File: config.mk
export PLATFORM = asap7
export DESIGN_NAME = sub_share_arbiter
export DESIGN_NICKNAME = d
export VERILOG_FILES = /design/src/rtl/sub_share_arbiter.sv
export SDC_FILE = /design/constraint.sdc
export NUM_CORES = 1
export LEC_CHECK = 0
export BUFFER_PORTS_ARGS = -buffer_cell BUFx2_ASAP7_75t_R
export CORE_ASPECT_RATIO = 0.9
export CORE_MARGIN = 1
export CORE_UTILIZATION = 54
export CORNER = TC
export CTS_CLUSTER_DIAMETER = 10
export DETAILED_ROUTE_END_ITERATION = 7
export HOLD_SLACK_MARGIN = 6.0
export PLACE_DENSITY = 0.94
export SLEW_MARGIN = 40
export SYNTH_ARGS = -nofsm -noshare
export SYNTH_HDL_FRONTEND = slang
export SYNTH_SLANG_ARGS = --single-unit
export TNS_END_PERCENT = 5
File: constraint.sdc
# times in ps, capacitances in fF
create_clock -name clk -period 860 [get_ports clk]
set_input_delay 172 -clock clk [delete_from_list [all_inputs] [get_ports clk]]
set_output_delay 172 -clock clk [all_outputs]
set_load 2 [all_outputs]
File: src/rtl/sub_share_arbiter.sv
// sub_share_arbiter: shares one 16-bit ripple subtractor between NREQ
// requesters. A round-robin arbiter picks one requester at a time, and the
// request and response ports both use a valid/ready handshake.
// The FSM steps through IDLE (arbitrate and latch), EXEC (subtract and
// register the result) and RESP (hold the result until it is accepted).
// Optional feature: define SUB_ARB_SAT_EN to clamp underflowing results to 0.
module sub_share_arbiter #(
    parameter  int NREQ = 4,
    localparam int ID_W = $clog2(NREQ)
) (
    input  logic                 clk,
    input  logic                 rst_n,
    input  logic [NREQ-1:0]      req_valid,
    output logic [NREQ-1:0]      req_ready,
    input  logic [NREQ*16-1:0]   req_a,
    input  logic [NREQ*16-1:0]   req_b,
    output logic                 rsp_valid,
    input  logic                 rsp_ready,
    output logic [ID_W-1:0]      rsp_id,
    output logic [15:0]          rsp_diff,
    output logic                 rsp_borrow
);

    typedef enum logic [1:0] {
        IDLE = 2'd0,
        EXEC = 2'd1,
        RESP = 2'd2
    } state_t;

    state_t            state;
    state_t            state_next;

    logic [ID_W-1:0]   rr_ptr;
    logic [ID_W-1:0]   lat_id;
    logic [15:0]       op_a;
    logic [15:0]       op_b;

    logic [ID_W:0]     cand_sum;
    logic [ID_W-1:0]   grant_idx;
    logic              grant_found;
    logic [NREQ-1:0]   grant_oh;
    logic              handshake;
    logic [15:0]       sel_a;
    logic [15:0]       sel_b;

    logic [15:0]       sub_diff;
    logic              carry;
    logic              carry_out;
    logic [15:0]       result_diff;

    // Round-robin search: first valid requester starting just above rr_ptr, wrapping.
    always_comb begin
        cand_sum    = '0;
        grant_idx   = '0;
        grant_found = 1'b0;
        for (int i = 1; i <= NREQ; i++) begin
            cand_sum = {1'b0, rr_ptr} + (ID_W+1)'(i);
            if (cand_sum >= (ID_W+1)'(NREQ)) begin
                cand_sum = cand_sum - (ID_W+1)'(NREQ);
            end
            if (!grant_found && req_valid[cand_sum[ID_W-1:0]]) begin
                grant_found = 1'b1;
                grant_idx   = cand_sum[ID_W-1:0];
            end
        end
    end

    // One-hot grant, offered only while idle; selects the winner's operands.
    always_comb begin
        grant_oh  = grant_found ? (NREQ'(1) << grant_idx) : '0;
        req_ready = (state == IDLE) ? grant_oh : '0;
        handshake = (state == IDLE) && grant_found;
        sel_a     = req_a[16*grant_idx +: 16];
        sel_b     = req_b[16*grant_idx +: 16];
    end

    // Ripple subtractor a + ~b + 1; final carry is 1 when a >= b.
    always_comb begin
        carry    = 1'b1;
        sub_diff = '0;
        for (int i = 0; i < 16; i++) begin
            sub_diff[i] = op_a[i] ^ ~op_b[i] ^ carry;
            carry       = (op_a[i] & ~op_b[i]) | (op_a[i] & carry) | (~op_b[i] & carry);
        end
        carry_out = carry;
    end

    // Result shaping: wrap by default, or clamp to zero on underflow.
    always_comb begin
`ifdef SUB_ARB_SAT_EN
        result_diff = carry_out ? sub_diff : 16'h0000;
`else
        result_diff = sub_diff;
`endif
    end

    // State register.
    always_ff @(posedge clk or negedge rst_n) begin
        if (!rst_n) begin
            state <= IDLE;
        end else begin
            state <= state_next;
        end
    end

    // Next-state logic.
    always_comb begin
        state_next = state;
        case (state)
            IDLE:    if (handshake) state_next = EXEC;
            EXEC:    state_next = RESP;
            RESP:    if (rsp_ready) state_next = IDLE;
            default: state_next = IDLE;
        endcase
    end

    // Operand capture at the handshake, result registration in EXEC, response valid.
    always_ff @(posedge clk or negedge rst_n) begin
        if (!rst_n) begin
            op_a       <= '0;
            op_b       <= '0;
            lat_id     <= '0;
            rr_ptr     <= ID_W'(NREQ-1);
            rsp_valid  <= 1'b0;
            rsp_id     <= '0;
            rsp_diff   <= '0;
            rsp_borrow <= 1'b0;
        end else begin
            if (handshake) begin
                op_a   <= sel_a;
                op_b   <= sel_b;
                lat_id <= grant_idx;
                rr_ptr <= grant_idx;
            end
            if (state == EXEC) begin
                rsp_diff   <= result_diff;
                rsp_borrow <= ~carry_out;
                rsp_id     <= lat_id;
                rsp_valid  <= 1'b1;
            end else if ((state == RESP) && rsp_ready) begin
                rsp_valid  <= 1'b0;
            end
        end
    end

endmodule

Word-level counts from Yosys, hierarchy flattened. Cells that the tools add are included.

Bits in registers: 58. Input port bits: 135.

Muxes and demuxes: 27. Reduce and logical (&&, ||, !) cells: 11. Shift-type cells: 3. Order comparisons: 8. Bitwise logic cells: 127. Equality and inequality tests: 4. Add/sub/neg operators: 8.

Operators by type and width (count): indexed part select 64 x 7 -> 16 bit (2); AND 1 bit (46); bitwise OR 1 bit (32); bitwise XOR 1 bit (31); two-way mux 2 bit (10); NOT 1 bit (18); greater-or-equal comparator 3 bit, second input constant (4); < comparator 2 x 3 -> 1 bit, second input constant (4); two-way mux 1 bit (10); binary-select mux 1 bit (select 2 bit) (4); two-way mux 4 bit (2); subtractor 2 x 1 -> 2 bit, second input constant (4); adder 2 x 2 -> 3 bit, second input constant (2); one-hot mux 2 bit (3 select lines) (1); logical AND 1 bit (5); inequality test 2 bit, second input constant (2); << shifter 1 x 2 -> 4 bit, first input constant (1); adder 2 x 1 -> 3 bit, second input constant (1); adder 2 x 3 -> 3 bit, second input constant (1); zero test 1 bit (3); == test 2 x 1 -> 1 bit, second input constant (1); == test 2 bit, second input constant (1); zero test 2 bit (1); AND reduction 2 bit (1); nonzero test 2 bit (1).

Logic depth before layout (Yosys ltp).
Depth after elaboration: 50. Mapped depth: 29. Mapped depth without buffers: 29.

Least setup slack after synthesis. OpenSTA, ideal clock, no wires.

Path kind: reg-to-reg. Start point: register op_b[0]. End point: register rsp_diff[15]. Data arrival time: 696.0 ps. Stages on the path, launching flop included: 30. Setup slack: 144.8 ps. Library setup time: 19.2 ps. Required time: 840.8 ps. Path buffers: 0. Cells stage by stage: DFFASRHQNx1 > INVx1 > AND2x2 > FAx1 > INVx1 > FAx1 > INVx1 > FAx1 > INVx1 > FAx1 > INVx1 > FAx1 > FAx1 > FAx1 > INVx1 > FAx1 > INVx1 > FAx1 > FAx1 > INVx1 > FAx1 > FAx1 > INVx1 > FAx1 > INVx1 > FAx1 > INVx1 > FAx1 > AND3x1 > AO21x1.

Cells in the longest elaborated chain, start to end: 47.

RTL lines: start: declaration (RTL line 36) `logic [15:0] op_b;`; start signal: assignment (RTL line 131) `op_b <= sel_b;`; NOT 1 bit * (RTL line 83) `carry = (op_a[i] & ~op_b[i]) | (op_a[i] & carry) | (~op_b[i] & carry);`; AND 1 bit (RTL line 83); bitwise OR 1 bit (RTL line 83); bitwise OR 1 bit * (RTL line 83); AND 1 bit (RTL line 83); bitwise OR 1 bit (RTL line 83); bitwise OR 1 bit * (RTL line 83); AND 1 bit (RTL line 83); [... 32 more ...]; AND 1 bit (RTL line 83); bitwise OR 1 bit (RTL line 83); bitwise OR 1 bit * (RTL line 83); AND 1 bit (RTL line 83); bitwise OR 1 bit (RTL line 83); bitwise OR 1 bit * (RTL line 83); bitwise XOR 1 bit * (RTL line 82) `sub_diff[i] = op_a[i] ^ ~op_b[i] ^ carry;`; net result_diff[15] (RTL line 49) `logic [15:0] result_diff;`; end signal: assignment (RTL line 136) `rsp_diff <= result_diff;`; end: declaration (RTL line 20) `output logic [15:0] rsp_diff,`.

The timed path passes the listed nets; every way through them passes the cells marked *. A chain may end at the register's enable or synchronous reset.

Worst setup path after layout. Ends and elaborated chain as after synthesis.

==> results.yml <==
synthesis:
  synth_cells: 453
  syn_area_um2: 66.27
  synth_most_common_cell: "AND3x1"
  synth_largest_area_cell: "DFFASRHQNx1"
  synth_top_flop_cell: "DFFASRHQNx1"
  synth.distinct_cells: 35
  synthArstFlopShare: 1.000
  synthTopCellsByArea: "DFFASRHQNx1 (33%), OA31x2 (15%), AND3x1 (10%), AO221x1 (6.2%), NAND2x1 (5.7%)"
  synth_warnings: 1
  seq_area_frac_synth: 0.3318
  netlist_top_cells_count: "AND3x1 (79), DFFASRHQNx1 (58), INVx1 (54), OA31x2 (45), NAND2x1 (43)"
  yosysTopAreaCellShare: 0.3318
  synth-seq-cells: 58
  synth_area_per_cell_um2: 0.1463
pwr:
  power_frac_comb: 0.621
  report.power.total_uw: 679.5
  power_leakage_uw: 0.05226
  switching_share: 0.4159
  p_per_area_nw_per_um2: 8306
  ir_drop_mv: 2.136
  clockPowerShare: 0.103
  internal_power_uw: 396.9
  seqPwrFrac: 0.276
  p_switching_uw: 282.6
sta:
  fmax_mhz: 1300
  rsz0062_at_grt: "no"
  tns_ps: 0
  hold_viol: 0
  slew_headroom: 0.4704
  setup_viol: 0
  period_share: 0.8943
  slew_violations: 0
  worst_pin_slew_ps: 169.5
  fin_skew_ps: 4.404
  layout_min_cycle_time_ps: 769.1
clocking:
  clkTransAtPathRegs_ps: 19
  h-tree-depth: 3
  clk_latency_ps: 62
  clockBufferDepth: 2
  cts_tree: "done"
  cts_made_buffers: 9
  cts_resized: 0
  cts_root_buffer: "BUFx4"
  cts_setup_buffers: 0
  hold_buffers: 0
  cts.sinks: 58
drt:
  via_per_inst: 7.442
  drc: 0
  wl_per_cell_um: 2.245
  drt_iter0_drc: 195
  ant_nets: 0
  drt_first_pass_iters: 4
  drt-total-wl_mm: 1.634
  vias: 5418
setup_path:
  cpMostUsedCell: "FAx1"
  reg2reg_from: "op_b[0]"
  slowest_delay_ps: 63
  cp_slowest_cell: "DFFASRHQNx1"
  crit_arrival_ps: 812
  crit_required_ps: 903
  end_kind: "flop"
  start_kind: "flop"
  worst-setup-path-type: "reg -> reg"
  cp-startpoint: "op_b[0]"
  path_max_fanout: 2
finish:
  nets: 798
  antenna_cells: 0
  area_growth_syn_to_layout_pct: 23.45
  drive_gt1_frac: 0.4248
die:
  dieArea_um2: 171.1
  die_y_um: 12.51
  design.core.area_um2: 119.1
  ios: 159
  dieWidth_um: 13.68
  fp-row-count: 38
  start_util: 0.5563
grt:
  grt_first_pass_wirelength_mm: 2.500
  grt_max_degree: 67
  first_global_vias: 5071
  grt_overflow: 0
  grt_usage: 0.1167
place:
  hpwl_mm: 1.286
  gp_congestion: 0.6168
  portBuffers: 158
run_status:
  outcome: "finished, final reports clean"
run:
  drv_cap: 0
hold_path:
  hp-class: "reg -> reg"
  hold_start: "lat_id[0]"
-- cells in the final DEF, fill, tap and decap left out, drive strengths merged --
cell type / n
OR3: 6
DFFASRHQN: 58
NAND2: 44
AOI221: 1
OR2: 1
AND4: 12
OA21: 11
AO21: 18
NOR2: 2
TIEHI: 58
OAI21: 4
INV: 55
OA211: 1
NAND3: 1
AO221: 33
AO32: 2
AOI21: 2
BUF: 184
OA31: 45
AO22: 3
AND3: 80
AND2: 16
FA: 15
-- critical path, delay by kind of cell (launching register included) --
kind | cells | cell delay [ps]
compound gates | 1 | 17
fa+ha+maj | 15 | 410
buf+inv | 11 | 203
flops | 1 | 63
simple gates | 2 | 56
-- layout make-up --
cell class | instances | area [µm²]
timing repair buffer | 169 | 13.50
tap | 76 | 2.216
multi-input combinational | 297 | 37.15
tie | 58 | 2.537
inverter | 55 | 2.464
clock buffer | 15 | 1.954
sequential | 58 | 21.99
fill | 535 | 37.31
-- through the flow --
stage	cell area (µm²)	setup WS [ps]	std cells	hold slack (ps)	util
2_1_floorplan	68.76	144.8	510	56.88	-
3_3_place_gp	78.22	124.6	706	60.03	0.6567
3_5_place_dp	78.63	98.20	709	60.85	0.6601
4_1_cts	80.58	90.09	724	60.19	0.6765
5_1_grt	81.81	53.42	728	62.39	0.6868
6_report	81.81	90.94	728	59.81	0.6868
-- cells by family (layout without fill, tap and decap cells) --
logic type      count (synthesis)  after routing  synth area share
compound gates                120            120            0.2880
fa+ha+maj                      15             15           0.04620
buf+inv                        97            239            0.1069
flops                          58             58            0.3318
other cells                     1             58         0.0006601
simple gates                  162            162            0.2264
-- per-layer routing --
metal,track usage,wire (µm)
M3,0.2272,777
M4,0.04207,252
M5,0.04925,106
M6,0,0
M2,0.2576,497
M7,0,0
-- worst paths after layout --
kind                                 to  slack [ps]  cells past startpoint
min in group asynchronous     rsp_id[1]         119                      2
min reg2reg                   lat_id[0]          60                      1
max in group asynchronous     rr_ptr[0]         671                      3
max reg2reg                rsp_diff[15]          91                     29
max                        rsp_diff[15]          91                     29
min                           lat_id[0]          60                      1
-- sequential cells by signal, summed over array words and instances (netlist names), 2 cells and up --
signal    flops
op_a         16
op_b         16
rsp_diff     16
lat_id        2
rr_ptr        2
rsp_id        2
state         2
-- power by group through the flow --
stage	registers, µW	clock network [µW]	logic, µW
6_report	187	70.1	422
5_1_grt	190	72.7	439
4_1_cts	187	70.2	410
3_5_place_dp	189	0	409
3_3_place_gp	188	0	398
2_1_floorplan	176	0	387
No activity file was read; power rests on OpenSTA's default activity.
